==> src/rtl/alu_pkg.sv <==
// Shared ALU definitions: operation codes, serial FSM state encoding, default width.
// Latency: n/a (definitions only).
// Backpressure: n/a.
package alu_pkg;

    localparam int   ALU_WIDTH = 8;

    localparam logic OP_ADD = 1'b0;
    localparam logic OP_SUB = 1'b1;

    typedef enum logic [1:0] {
        ST_IDLE  = 2'd0,
        ST_SHIFT = 2'd1,
        ST_DONE  = 2'd2
    } state_t;

endpackage

==> src/rtl/serial_add_subtract_if.sv <==
// Request/result bundle of the bit-serial add/subtract unit.
// Latency: n/a (wiring only).
// Backpressure: none; start is only honoured while the unit is idle or done.
interface serial_add_subtract_if #(
    parameter int WIDTH = alu_pkg::ALU_WIDTH
) ();

    logic             start;
    logic             op;
    logic [WIDTH-1:0] a;
    logic [WIDTH-1:0] b;
    logic             c_in;
    logic             busy;
    logic             done;
    logic [WIDTH-1:0] sum;
    logic             c_out;
    logic             overflow;

    modport master (
        output start, op, a, b, c_in,
        input  busy, done, sum, c_out, overflow
    );

    modport slave (
        input  start, op, a, b, c_in,
        output busy, done, sum, c_out, overflow
    );

endinterface

==> src/rtl/full_adder_bit.sv <==
// One-bit full adder cell; the only arithmetic in the serial unit.
// Latency: combinational.
// Backpressure: none.
module full_adder_bit (
    input  logic a,
    input  logic b,
    input  logic cin,
    output logic s,
    output logic cout
);

    logic half;

    assign half = a ^ b;
    assign s    = half ^ cin;
    assign cout = (a & b) | (cin & half);

endmodule

==> src/rtl/serial_add_subtract.sv <==
// Bit-serial WIDTH-bit add/subtract, LSB first, one bit per clock through a single full adder.
// Latency: start sampled at edge N -> done pulse in the cycle after edge N+WIDTH.
// Backpressure: start ignored while busy; no queueing, operands never re-sampled mid-operation.
module serial_add_subtract
    import alu_pkg::*;
#(
    parameter int WIDTH = ALU_WIDTH
) (
    input  logic clk,
    input  logic reset_n,
    serial_add_subtract_if.slave bus
);

    localparam int              CNT_W    = (WIDTH > 2) ? $clog2(WIDTH) : 1;
    localparam logic [CNT_W-1:0] LAST_BIT = CNT_W'(WIDTH - 1);

    state_t           state;
    state_t           state_nxt;

    logic [WIDTH-1:0] a_sh;
    logic [WIDTH-1:0] b_sh;
    logic [WIDTH-1:0] shadow;
    logic             carry;
    logic [CNT_W-1:0] cnt;

    logic [WIDTH-1:0] sum_q;
    logic             c_out_q;
    logic             msb_cin_q;

    logic             fa_s;
    logic             fa_cout;
    logic             accept;
    logic             shifting;
    logic             last_bit;
    logic             is_sub;

    assign accept   = bus.start && ((state == ST_IDLE) || (state == ST_DONE));
    assign shifting = (state == ST_SHIFT);
    assign last_bit = shifting && (cnt == LAST_BIT);
    assign is_sub   = (bus.op == OP_SUB);

    full_adder_bit u_fa (
        .a    (a_sh[0]),
        .b    (b_sh[0]),
        .cin  (carry),
        .s    (fa_s),
        .cout (fa_cout)
    );

    always_ff @(posedge clk or negedge reset_n) begin
        if (!reset_n) begin
            state <= ST_IDLE;
        end else begin
            state <= state_nxt;
        end
    end

    always_comb begin
        state_nxt = state;
        unique case (state)
            ST_IDLE:  if (bus.start) state_nxt = ST_SHIFT;
            ST_SHIFT: if (cnt == LAST_BIT) state_nxt = ST_DONE;
            ST_DONE:  state_nxt = bus.start ? ST_SHIFT : ST_IDLE;
            default:  state_nxt = ST_IDLE;
        endcase
    end

    // Subtract is a + ~b + !borrow_in, so inversion happens once at accept time.
    always_ff @(posedge clk or negedge reset_n) begin
        if (!reset_n) begin
            a_sh      <= '0;
            b_sh      <= '0;
            shadow    <= '0;
            carry     <= 1'b0;
            cnt       <= '0;
            sum_q     <= '0;
            c_out_q   <= 1'b0;
            msb_cin_q <= 1'b0;
        end else if (accept) begin
            a_sh  <= bus.a;
            b_sh  <= is_sub ? ~bus.b : bus.b;
            carry <= is_sub ? ~bus.c_in : bus.c_in;
            cnt   <= '0;
        end else if (shifting) begin
            a_sh   <= a_sh >> 1;
            b_sh   <= b_sh >> 1;
            shadow <= {fa_s, shadow[WIDTH-1:1]};
            carry  <= fa_cout;
            if (last_bit) begin
                sum_q     <= {fa_s, shadow[WIDTH-1:1]};
                c_out_q   <= fa_cout;
                msb_cin_q <= carry;
            end else begin
                cnt <= cnt + CNT_W'(1);
            end
        end
    end

    assign bus.busy     = shifting;
    assign bus.done     = (state == ST_DONE);
    assign bus.sum      = sum_q;
    assign bus.c_out    = c_out_q;
    assign bus.overflow = msb_cin_q ^ c_out_q;

endmodule

==> src/flat_wrapper.sv <==
// flat-port wrapper written by rule: the top's interface ports become plain ports
module serial_add_subtract_flat import alu_pkg::*;
#(
    parameter int WIDTH = ALU_WIDTH
)
  (clk, reset_n, bus_start, bus_op, bus_a, bus_b, bus_c_in, bus_busy, bus_done, bus_sum, bus_c_out, bus_overflow);
  serial_add_subtract_if #(.WIDTH(WIDTH)) bus_i ();
  input  logic clk;
  input  logic reset_n;
  input wire logic [$bits(bus_i.start)-1:0] bus_start;
  input wire logic [$bits(bus_i.op)-1:0] bus_op;
  input wire logic [$bits(bus_i.a)-1:0] bus_a;
  input wire logic [$bits(bus_i.b)-1:0] bus_b;
  input wire logic [$bits(bus_i.c_in)-1:0] bus_c_in;
  output wire logic [$bits(bus_i.busy)-1:0] bus_busy;
  output wire logic [$bits(bus_i.done)-1:0] bus_done;
  output wire logic [$bits(bus_i.sum)-1:0] bus_sum;
  output wire logic [$bits(bus_i.c_out)-1:0] bus_c_out;
  output wire logic [$bits(bus_i.overflow)-1:0] bus_overflow;
  assign bus_i.start = bus_start;
  assign bus_i.op = bus_op;
  assign bus_i.a = bus_a;
  assign bus_i.b = bus_b;
  assign bus_i.c_in = bus_c_in;
  assign bus_busy = bus_i.busy;
  assign bus_done = bus_i.done;
  assign bus_sum = bus_i.sum;
  assign bus_c_out = bus_i.c_out;
  assign bus_overflow = bus_i.overflow;
  serial_add_subtract #(.WIDTH(WIDTH)) u_core (.clk(clk), .reset_n(reset_n), .bus(bus_i));
endmodule
==> config.mk <==
export PLATFORM = ihp-sg13g2
export DESIGN_NAME = serial_add_subtract_flat
export DESIGN_NICKNAME = d
export VERILOG_FILES = /design/src/rtl/alu_pkg.sv /design/src/rtl/serial_add_subtract_if.sv /design/src/rtl/full_adder_bit.sv /design/src/rtl/serial_add_subtract.sv /design/src/flat_wrapper.sv
export SDC_FILE = /design/constraint.sdc
export NUM_CORES = 1
export LEC_CHECK = 0
export BUFFER_PORTS_ARGS = -buffer_cell sg13g2_buf_4
export CAP_MARGIN = 0
export CORE_AREA = 18 18 104 107
export DETAILED_ROUTE_END_ITERATION = 10
export DIE_AREA = 0 0 122 125
export PLACE_DENSITY = 0.78
export SYNTH_ARGS = -nofsm -noshare
export SYNTH_HDL_FRONTEND = slang
export SYNTH_SLANG_ARGS = --single-unit
==> constraint.sdc <==
create_clock -name clk -period 1.15 [get_ports clk]
set_clock_uncertainty 0.2 [all_clocks]
set_input_delay 0.1725 -clock clk [delete_from_list [all_inputs] [get_ports clk]]
set_output_delay 0.1725 -clock clk [all_outputs]
set_load 0.02 [all_outputs]
# [Word-level counts from Yosys, hierarchy flattened]
# Index checks and enable logic that the tools add are counted.
[word_totals] elab_cells=49 out_inout_bits=12 ff_bits=40 in_bits=21
[op_classes] eq_ne=6 n_reduce_logical=9 bitwise=9 add_sub_neg=1 mux=15
[ops] operator="two-way mux 8 bit" count=5
[ops] operator="two-way mux 3 bit" count=3
[ops] operator="NOT 8 bit" count=1
[ops] operator="one-hot mux 2 bit (3 select lines)" count=1
[ops] operator="AND reduction 2 bit" count=3
[ops] operator="two-way mux 1 bit" count=4
[ops] operator="two-way mux 2 bit" count=2
[ops] operator="inequality test 2 bit (second input constant)" count=2
[ops] operator="adder 3 x 1 -> 3 bit (second input constant)" count=1
[ops] operator="equality test 3 bit (second input constant)" count=1
[ops] operator="AND reduction 3 bit" count=1
[ops] operator="XOR 1 bit" count=3
[ops] operator="bitwise AND 1 bit" count=2
[ops] operator="equality test 2 x 1 -> 1 bit (second input constant)" count=1
[ops] operator="equality test 2 bit (second input constant)" count=1
[ops] operator="logical AND 1 bit" count=2
[ops] operator="logical NOT 2 bit" count=1
[ops] operator="inequality test 2 x 1 -> 1 bit (second input constant)" count=1
[ops] operator="NOT 1 bit" count=2
[ops] operator="nonzero test 2 bit" count=1
[ops] operator="logical OR 1 bit" count=1
[ops] operator="bitwise OR 1 bit" count=1

# [Longest topological paths before layout]
# Gate-level depths: netlist of run 1.
[logic_depth] word_depth=5 ltp_mapped=6 depth_no_buf=4

# [Hierarchy]
# Synthesis of run 1 repeated with hierarchy kept, for this count alone.
[hier_totals] hier_cells=135 hier_area_um2=3229.6
[modules_own_cells] module="serial_add_subtract" area_each_um2=3177.0 cells_each=130 n_inst=1 seq_area_each_um2=1910.6
[modules_own_cells] module="full_adder_bit" area_each_um2=52.6 cells_each=5 n_inst=1 seq_area_each_um2=0.0

# [Least setup slack after synthesis of run 1]
# No wires, ideal clock.
[synth_path] path_kind="flip-flop to flip-flop" from="register u_core.state[0]" to="register u_core.c_out_q, in the netlist u_core.bus.c_out" path_buffers=1 required_ps=828 synth_period_minus_slack_ps=1170 slack_ps=-20 arrival_time_ps=848 stages_incl_launch_ff=5 setup_ps=122 path_cell_list="dfrbpq_1 nand3b_1 nor3_2 buf_8 mux2_1"
[synth_via] elab_chain_len=5 word_cells_on_any_way=8 cone_classes="2 x eq/ne; 1 x bitwise; 5 x reduce/logical"
[synth_rtl] element="from (decl)" line_no="serial_add_subtract.sv:17" source="state_t state;"
[synth_rtl] element="from (signal assigned)" line_no="serial_add_subtract.sv:54" source="state <= state_nxt;"
[synth_rtl] element="equality test 2 bit or logical NOT 2 bit (tied branches)" line_no="serial_add_subtract.sv:37" source="assign accept = bus.start && ((state == ST_IDLE) || (state == ST_DONE));"
[synth_rtl] element="logical OR 1 bit" line_no="serial_add_subtract.sv:37"
[synth_rtl] element="logical AND 1 bit" line_no="serial_add_subtract.sv:37"
[synth_rtl] element="NOT 1 bit (no line)"
[synth_rtl] element="AND reduction 3 bit (no line) (*)"
[synth_rtl] element="to (signal assigned)" line_no="serial_add_subtract.sv:91" source="c_out_q <= fa_cout;"
[synth_rtl] element="to (decl)" line_no="serial_add_subtract.sv:27" source="logic c_out_q;"
# Mark *: on every way between the ends. The rest lies on a longest branch, timed or not.
# A chain may end at the register's enable or synchronous reset.

# [Final worst setup path of run 1]
[layout_path] from="register u_core.state[1]" to="register u_core.b_sh[4]"
[layout_via] elab_chain_len=4 word_cells_on_any_way=7 cone_classes="2 x eq/ne; 1 x mux; 4 x reduce/logical"
[layout_rtl] element="equality test 2 bit or logical NOT 2 bit (tied branches)" line_no="serial_add_subtract.sv:37"
[layout_rtl] element="logical OR 1 bit" line_no="serial_add_subtract.sv:37"
[layout_rtl] element="logical AND 1 bit" line_no="serial_add_subtract.sv:37"
[layout_rtl] element="two-way mux 8 bit or nonzero test 2 bit (tied branches)"
[layout_rtl] element="to (signal assigned)" line_no="serial_add_subtract.sv:81" source="b_sh <= is_sub ? ~bus.b : bus.b;"
[layout_rtl] element="to (signal assigned)" line_no="serial_add_subtract.sv:86" source="b_sh <= b_sh >> 1;"
[layout_rtl] element="to (decl)" line_no="serial_add_subtract.sv:21" source="logic [WIDTH-1:0] b_sh;"
# Several ways; a longest one is shown, not always the timed one.

==> results of run 1 <==
per-layer routing:
metal   global-route usage  wire (um)  part of all wire  up-vias
Metal1                   -          -                 -      648
Metal2               0.116       2620              0.51      552
Metal3              0.0819       2480              0.48       12
Metal4                   0         26            0.0051        0
Metal5                   0          0                 0        -
sequential cells by signal, indices dropped and copies added, names as in the netlist:
register,flops
u_core.bus.sum,8
u_core.state,2
u_core.cnt,3
u_core.b_sh,8
u_core.shadow,7
u_core.carry,1
u_core.bus.c_out,1
u_core.a_sh,8
u_core.msb_cin_q,1
worst max-delay path, stage by stage (launching register included):
cell and delay [ps]:
dfrbpq_1 190, nand2b_1 80, buf_1 130, buf_4 150, mux2_1 170, mux2_1 110
worst min path at each step:
stage / endpoint / depth (start not counted) / slack (ps)
final: u_core.b_sh[2] / 3 / 9
after global routing: u_core.b_sh[2] / 3 / 0.2
after floorplan: u_core.cnt[2] / 2 / 60
after CTS: u_core.b_sh[0] / 3 / 3
after global placement: u_core.cnt[2] / 2 / 70
after detailed placement: u_core.a_sh[7] / 2 / 80
power by group through the flow:
stage          Combinational [mW]  Clock [mW]  Sequential (mW)
2_1_floorplan                1.17           0             3.03
3_3_place_gp                 1.72           0             2.99
3_5_place_dp                 1.75           0             3.02
4_1_cts                      1.80       0.678             3.00
5_1_grt                      1.95       0.726             3.05
6_report                     1.79       0.660             2.99
final cells by class:
cell class	instances	area [um2]
clock buffers	15	174
multi-input cells	86	1220
inverters	4	21.8
repair buffers	67	902
clock inverters	1	5.44
flip-flops and latches	39	1910
fillers	380	3190
layout by cell type, fill, tap and decap left out, drive strengths merged:
| cell | count |
|---|---|
| a21o | 1 |
| a22oi | 2 |
| dfrbpq | 39 |
| o21ai | 3 |
| dlygate4sd3 | 16 |
| nand3b | 2 |
| or3 | 1 |
| buf | 66 |
| nor2b | 2 |
| xnor2 | 4 |
| nand2b | 3 |
| nand2 | 4 |
| mux2 | 39 |
| nand3 | 7 |
| nor3 | 3 |
| inv | 5 |
| a21oi | 2 |
| xor2 | 9 |
| nor2 | 4 |
repair_timing:
item,CTS,global route
pin swaps,0,0
endpoints found under the hold margin,15,1
cloned,0,0
setup endpoints to repair,1,17
setup buffers,1,0
hold buffers,15,1
gates resized for setup,1,1
logic make-up after synthesis:
| kind of cell | Yosys count | synth area share |
|---|---|---|
| xor+xnor | 13 | 0.0584 |
| mux | 39 | 0.221 |
| simple gates | 26 | 0.0741 |
| compound gates | 8 | 0.0247 |
| buf+inv | 11 | 0.0309 |
| flops | 39 | 0.591 |
==> results.json, run 1 <==
{
  "outcome": "complete, but fails checks",
  "violations": "setup timing",
  "cts.clk_slew.worst_paths_ps": 40,
  "die_area_um2": 15300,
  "post-route-util": 0.571,
  "drt-initial-drc-count": 53,
  "wl_per_cell_um": 24.2,
  "p_leak_nw": 234,
  "n_antenna_cell": 0,
  "setup_viol": 5,
  "synth_area_leader_cell": "dfrbpq_1",
  "cp-end-kind": "flip-flop",
  "relSlewSlack": 0.913,
  "crit_path_end": "u_core.b_sh[4]",
  "synth_area_um2": 3230,
  "ys_seq_area_frac": 0.591,
  "synth_ff_type": "dfrbpq_1",
  "maxCapViolations": 0,
  "clock_path_buffers": 2,
  "grt_pass1_vias": 1348,
  "ys_ff_latch": 39,
  "final_layout_size_suffix_gt1_frac": 0.255,
  "dpl.hpwl_mm": 3.84,
  "finalNonFillerCells": 212,
  "design_area_um2": 4240,
  "clkPwrFrac": 0.121,
  "synth_fp_nets": 157,
  "areaGrowthSynthToFinish_pct": 31.1,
  "rsz0062_at_grt": "yes",
  "antenna_found_initial": 0,
  "synth_top_area_frac": 0.591,
  "ys.warnings.count": 1,
  "h-tree-depth": 3,
  "critPathMaxFanout": 8,
  "yosysUniqueCellTypes": 23,
  "critical_path_class": "flip-flop to flip-flop",
  "nWellTaps": 0,
  "ir_drop_mv": 12.0,
  "start_util": 0.435,
  "p_int_mw": 4.20,
  "core-area_um2": 7430,
  "worst_pin_slew_ps": 217,
  "num_rows": 23,
  "whs_ps": 9.02,
  "fin_crit_ps": 1160,
  "power_switching_share": 0.228,
  "grt.total_usage": 0.0488,
  "hp-class": "primary input to flip-flop",
  "ff2ff_path_depth": 5,
  "min-delay-start": "bus_b[2]",
  "synth_area_per_cell_um2": 23.8,
  "clk_latency_ps": 220,
  "port_buffers": 32,
  "synthTopCellsByArea": "dfrbpq_1 (59%), mux2_1 (20%), xor2_1 (4.0%), mux2_2 (2.5%), nand3_1 (2.0%)",
  "grt_max_degree": 9,
  "min_period_over_period": 1.01,
  "total_power_mw": 5.43,
  "dpl_cell_area_um2": 3790,
  "dp_cells": 180,
  "die_x_um": 122,
  "dr.pass1.iters": 4,
  "tns_ps": -24.9,
  "crit_path_start": "u_core.state[1]",
  "via_per_inst": 5.72,
  "cts_tree": "done",
  "grt_pass1_wl_mm": 8.24,
  "setup_ws_ps": -8.48,
  "start_kind": "flip-flop",
  "crit-reg2reg-launch": "u_core.state[1]",
  "p_comb_frac": 0.329,
  "gp_congestion": 0.524,
  "drc_errors": 0,
  "drt-total-wl_mm": 5.12,
  "ios": 33,
  "hold_viol_final": 0,
  "worstPathArrival_ps": 1070,
  "pre_cts_ws_ps": 56.2,
  "drv_fanout": 0,
  "cp.required_ps": 1060,
  "cts.sinks": 39,
  "power.density_nw_per_um2": 1280,
  "nets": 228,
  "regToRegSetupSlack_ps": -8,
  "post_synth_inst_count": 136,
  "fmax_ghz": 0.863,
  "yosys-top-cells-count": "dfrbpq_1 (39), mux2_1 (35), xor2_1 (9), nand3_1 (7)",
  "seq_power_share": 0.550,
  "grt-ovfl-total": 0,
  "ant_nets": 0,
  "synth_most_common_cell": "dfrbpq_1",
  "slew_viol_final": 0,
  "die_h_um": 125,
  "vias": 1212,
  "r2r_end": "u_core.b_sh[4]",
  "cts_buffers": 9,
  "clockRootBuffer": "buf_4",
  "p_switching_mw": 1.24
}
Power figures use the tool's default switching activity.
==> run 2, diff against run 1 <==
--- a/config.mk
+++ b/config.mk
@@ -11,6 +11,7 @@
 export DETAILED_ROUTE_END_ITERATION = 10
 export DIE_AREA = 0 0 122 125
 export PLACE_DENSITY = 0.78
+export SKIP_CTS_REPAIR_TIMING = 1
 export SYNTH_ARGS = -nofsm -noshare
 export SYNTH_HDL_FRONTEND = slang
 export SYNTH_SLANG_ARGS = --single-unit
==> constraint.sdc (replaced) <==
create_clock -name clk -period 1.15 [get_ports clk]
set_clock_uncertainty 0.2 [all_clocks]
set_input_delay 0.23 -clock clk [delete_from_list [all_inputs] [get_ports clk]]
set_output_delay 0.23 -clock clk [all_outputs]
set_load 0.02 [all_outputs]
==> results.json, run 2 (synthesis results as in run 1) <==
{
  "antenna_found_initial": 0,
  "die_h_um": 125,
  "maxCapViolations": 0,
  "min_period_over_period": 0.988,
  "gp_congestion": 0.511,
  "grt-ovfl-total": 0,
  "worstPathArrival_ps": 710,
  "wl_metal3_mm": 2.45,
  "die_x_um": 122,
  "hp-class": "primary input to flip-flop",
  "critPathMaxFanout": 4,
  "start_kind": "flip-flop",
  "wl_per_cell_um": 25.3,
  "design_area_um2": 4190,
  "wl_metal4_um": 44,
  "areaGrowthSynthToFinish_pct": 29.6,
  "cp_slowest_stage_delay_ps": 190,
  "die_area_um2": 15300,
  "critPathTopFamily": "flip-flops",
  "drv_fanout": 0,
  "cts_buffers": 9,
  "relSlewSlack": 0.908,
  "tns_ps": 0,
  "setup_viol": 0,
  "drc_errors": 0,
  "wl_metal2_mm": 2.76,
  "top_layer_used": "Metal4",
  "h-tree-depth": 3,
  "cts.clk_slew.worst_paths_ps": 40,
  "final_layout_size_suffix_gt1_frac": 0.293,
  "rsz0062_at_grt": "yes",
  "min-delay-start": "bus_b[7]",
  "ir_drop_mv": 9.31,
  "dr.pass1.iters": 4,
  "ios": 33,
  "port_buffers": 32,
  "fin_crit_ps": 1140,
  "hold_viol_final": 0,
  "grt.total_usage": 0.0509,
  "path_cells": "nand2b_2 -> inv_4 -> buf_8",
  "grt_max_degree": 9,
  "vias": 1198,
  "start_util": 0.435,
  "fmax_ghz": 0.880,
  "worst_pin_slew_ps": 232,
  "grt_pass1_wl_mm": 8.43,
  "cp-end-kind": "output port",
  "nWellTaps": 0,
  "drt-total-wl_mm": 5.26,
  "core-area_um2": 7430,
  "slowest_stage": "dfrbpq_2",
  "cts_tree": "done",
  "p_leak_nw": 232,
  "layout_commonest_cell": "buf_4",
  "layout_common_cells": "buf_4 (44), dfrbpq_1 (36), mux2_1 (35)",
  "cp.required_ps": 720,
  "clock_path_buffers": 2,
  "grt_pass1_vias": 1329,
  "crit-reg2reg-launch": "u_core.state[0]",
  "crit_path_start": "u_core.state[1]",
  "clk_latency_ps": 220,
  "nets": 224,
  "slew_viol_final": 0,
  "num_rows": 23,
  "drt-initial-drc-count": 38,
  "dpl.hpwl_mm": 4.08,
  "n_antenna_cell": 0,
  "clockRootBuffer": "buf_4",
  "via_per_inst": 5.76,
  "total_power_mw": 5.51,
  "cts.sinks": 39,
  "critical_path_class": "flip-flop to output port",
  "dpl_cell_area_um2": 3810,
  "outcome": "finished, final reports clean",
  "critical_path_buf_inv_count": 2,
  "ant_nets": 0,
  "power.density_nw_per_um2": 1310
}
-- run 2: cell types whose count changed in the layout (fill, tap and decap cells not counted) --
cell,change
buf_1,+1
buf_4,+1
buf_8,+2
dfrbpq_1,-2
dfrbpq_2,+2
dlygate4sd3_1,-8
inv_1,-1
inv_4,+1
nand2b_1,-1
nand2b_2,+1
-- run 2: power by group --
group	internal, mW	switching, mW
registers	2.75	0.248
logic	1.15	0.702
clock network	0.348	0.312
total	4.25	1.26
-- run 2: worst min-delay path: cells and delay by family --
family,cells,cell delay (ps)
xor+xnor,1,70
buf+inv,1,60
compound gates,1,50
-- run 2: worst paths after layout --
path                                      to  slack, ps  cells after the start
max in group asynchronous  u_core.bus.sum[1]        470                      2
min                           u_core.b_sh[7]         20                      3
min in group asynchronous       u_core.carry         80                      2
min reg2reg                    u_core.cnt[2]        100                      2
max reg2reg                 u_core.bus.c_out         20                      4
max                                 bus_busy         10                      3
-- run 2: stage by stage --
| step | hold slack (ps) | setup slack, ps | cells | utilization |
|---|---|---|---|---|
| final | 19.6 | 13.5 | 208 | 0.564 |
| after global placement | 73.8 | 47.4 | 181 | 0.513 |
| after detailed placement | 80.1 | 2.81 | 181 | 0.513 |
| after global routing | 16.1 | -40.2 | 208 | 0.564 |
| after floorplan | 62.5 | -3.54 | 136 | - |
| after CTS | -37.7 | -157 | 197 | 0.537 |
-- run 2: final cells by class --
class	count	area, um2
sequential	39	1920
clock inverter	1	5.44
inverter	4	27.2
fill	403	3240
clock buffer	15	174
multi-input combinational	86	1230
timing repair buffer	63	840
-- run 2: metal layers --
metal | track usage | up-vias
Metal5 | 0 | -
Metal4 | 0 | 0
Metal3 | 0.0856 | 10
Metal2 | 0.121 | 548
Metal1 | - | 640
==> run 3, diff against run 2 <==
--- a/config.mk
+++ b/config.mk
@@ -10,7 +10,7 @@
 export CORE_AREA = 18 18 104 107
 export DETAILED_ROUTE_END_ITERATION = 10
 export DIE_AREA = 0 0 122 125
-export PLACE_DENSITY = 0.78
+export PLACE_DENSITY = 0.76
 export SKIP_CTS_REPAIR_TIMING = 1
 export SYNTH_ARGS = -nofsm -noshare
 export SYNTH_HDL_FRONTEND = slang
==> constraint.sdc (replaced) <==
create_clock -name clk -period 1.3 [get_ports clk]
set_clock_uncertainty 0.2 [all_clocks]
set_input_delay 0.26 -clock clk [delete_from_list [all_inputs] [get_ports clk]]
set_output_delay 0.26 -clock clk [all_outputs]
set_load 0.02 [all_outputs]
==> results.json, run 3 (synthesis results as in run 1) <==
{
  "n_antenna_cell": 0,
  "dpl.hpwl_mm": 3.95,
  "hold_depth": 3,
  "r2r_end": "u_core.msb_cin_q",
  "nWellTaps": 0,
  "path_cells": "nand2b_2 -> inv_2 -> buf_4",
  "crit-reg2reg-launch": "u_core.state[0]",
  "critical_path_buf_inv_count": 2,
  "wl_metal2_mm": 2.62,
  "min_period_over_period": 0.935,
  "p_leak_nw": 246,
  "critical_path_class": "flip-flop to output port",
  "dpl_cell_area_um2": 3760,
  "ff2ff_path_depth": 4,
  "post-route-util": 0.533,
  "clk_latency_ps": 220,
  "layout_common_cells": "buf_4 (42), dfrbpq_1 (39), mux2_1 (35)",
  "num_rows": 23,
  "drt-total-wl_mm": 4.99,
  "die_area_um2": 15300,
  "areaGrowthSynthToFinish_pct": 22.4,
  "die_h_um": 125,
  "port_buffers": 32,
  "finalNonFillerCells": 193,
  "drt-initial-drc-count": 52,
  "tns_ps": 0,
  "whs_ps": 24.0,
  "worst_pin_slew_ps": 224,
  "worstPathArrival_ps": 760,
  "slew_viol_final": 0,
  "cts_buffers": 9,
  "fmax_ghz": 0.822,
  "final_layout_size_suffix_gt1_frac": 0.285,
  "cp_slowest_stage_delay_ps": 190,
  "drv_fanout": 0,
  "ant_nets": 0,
  "nets": 215,
  "cp-end-kind": "output port",
  "maxCapViolations": 0,
  "ir_drop_mv": 6.29,
  "outcome": "finished, final reports clean",
  "grt-ovfl-total": 0,
  "hp-class": "primary input to flip-flop",
  "grt_pass1_wl_mm": 8.18,
  "clock_path_buffers": 2,
  "slowest_stage": "dfrbpq_1",
  "relSlewSlack": 0.911,
  "clockRootBuffer": "buf_4",
  "start_util": 0.435,
  "core-area_um2": 7430,
  "drc_errors": 0,
  "min_to": "u_core.a_sh[1]",
  "grt_max_degree": 9,
  "hold_viol_final": 0,
  "fillCellCount": 396,
  "die_x_um": 122,
  "pre_cts_ws_ps": 83.1,
  "cts.sinks": 39,
  "dp_cells": 178,
  "cts_tree": "done",
  "grt.total_usage": 0.0500,
  "min-delay-start": "bus_a[1]",
  "start_kind": "flip-flop",
  "h-tree-depth": 3,
  "gp_congestion": 0.510,
  "grt_pass1_vias": 1285,
  "vias": 1155,
  "power.density_nw_per_um2": 1190,
  "setup_ws_ps": 84.0,
  "layout_commonest_cell": "buf_4",
  "setup_viol": 0,
  "seq_area_um2": 1910,
  "multi_input_area_um2": 1230,
  "wl_metal4_um": 99,
  "critPathMaxFanout": 5,
  "total_power_mw": 4.71,
  "regToRegSetupSlack_ps": 130,
  "dr.pass1.iters": 5,
  "via_per_inst": 5.98,
  "design_area_um2": 3960,
  "wl_metal3_mm": 2.27,
  "antenna_found_initial": 0,
  "critPathTopFamily": "buffers and inverters",
  "cts.clk_slew.worst_paths_ps": 40,
  "fin_crit_ps": 1220,
  "ios": 33,
  "cp.required_ps": 840,
  "rsz0062_at_grt": "no",
  "wl_per_cell_um": 25.8
}
## run 3: changes by cell type in the layout (fill, tap and decap cells not counted), sizes merged
| cell | previous run | this run |
|---|---|---|
| dlygate4sd3 | 8 | 2 |
| buf | 70 | 61 |
## run 3: worst reg2reg max path: stages (launching register included)
cell and delay, ps:
dfrbpq_1 230, nand3b_1 150, nor3_2 110, buf_1 180, mux2_1 190
## run 3: per-layer routing
layer,global-route usage,share of wire
Metal3,0.0807,0.46
Metal2,0.123,0.52
Metal4,0,0.020
Metal5,0,0
## run 3: where the power goes
group          switching, mW  internal [mW]
registers              0.227           2.42
logic                  0.603          0.944
clock network          0.254          0.256
## run 3: worst max-delay path by stage
stage          slack [ps]                to  cells after the start       startpoint
3_3_place_gp          140    u_core.b_sh[3]                      4  u_core.state[1]
5_1_grt                 4          bus_busy                      3  u_core.state[0]
4_1_cts              -110          bus_busy                      3  u_core.state[0]
3_5_place_dp           80      u_core.carry                      5  u_core.state[0]
6_report               80          bus_busy                      3  u_core.state[1]
2_1_floorplan         130  u_core.bus.c_out                      4  u_core.state[0]
## run 3: area by class of cell
| type | instances | share of cell area |
|---|---|---|
| repair buffers | 54 | 0.167 |
| inverters | 4 | 0.00596 |
| multi-input cells | 86 | 0.310 |
| flip-flops and latches | 39 | 0.483 |
| clock inverters | 1 | 0.00137 |
| clock buffers | 9 | 0.0330 |
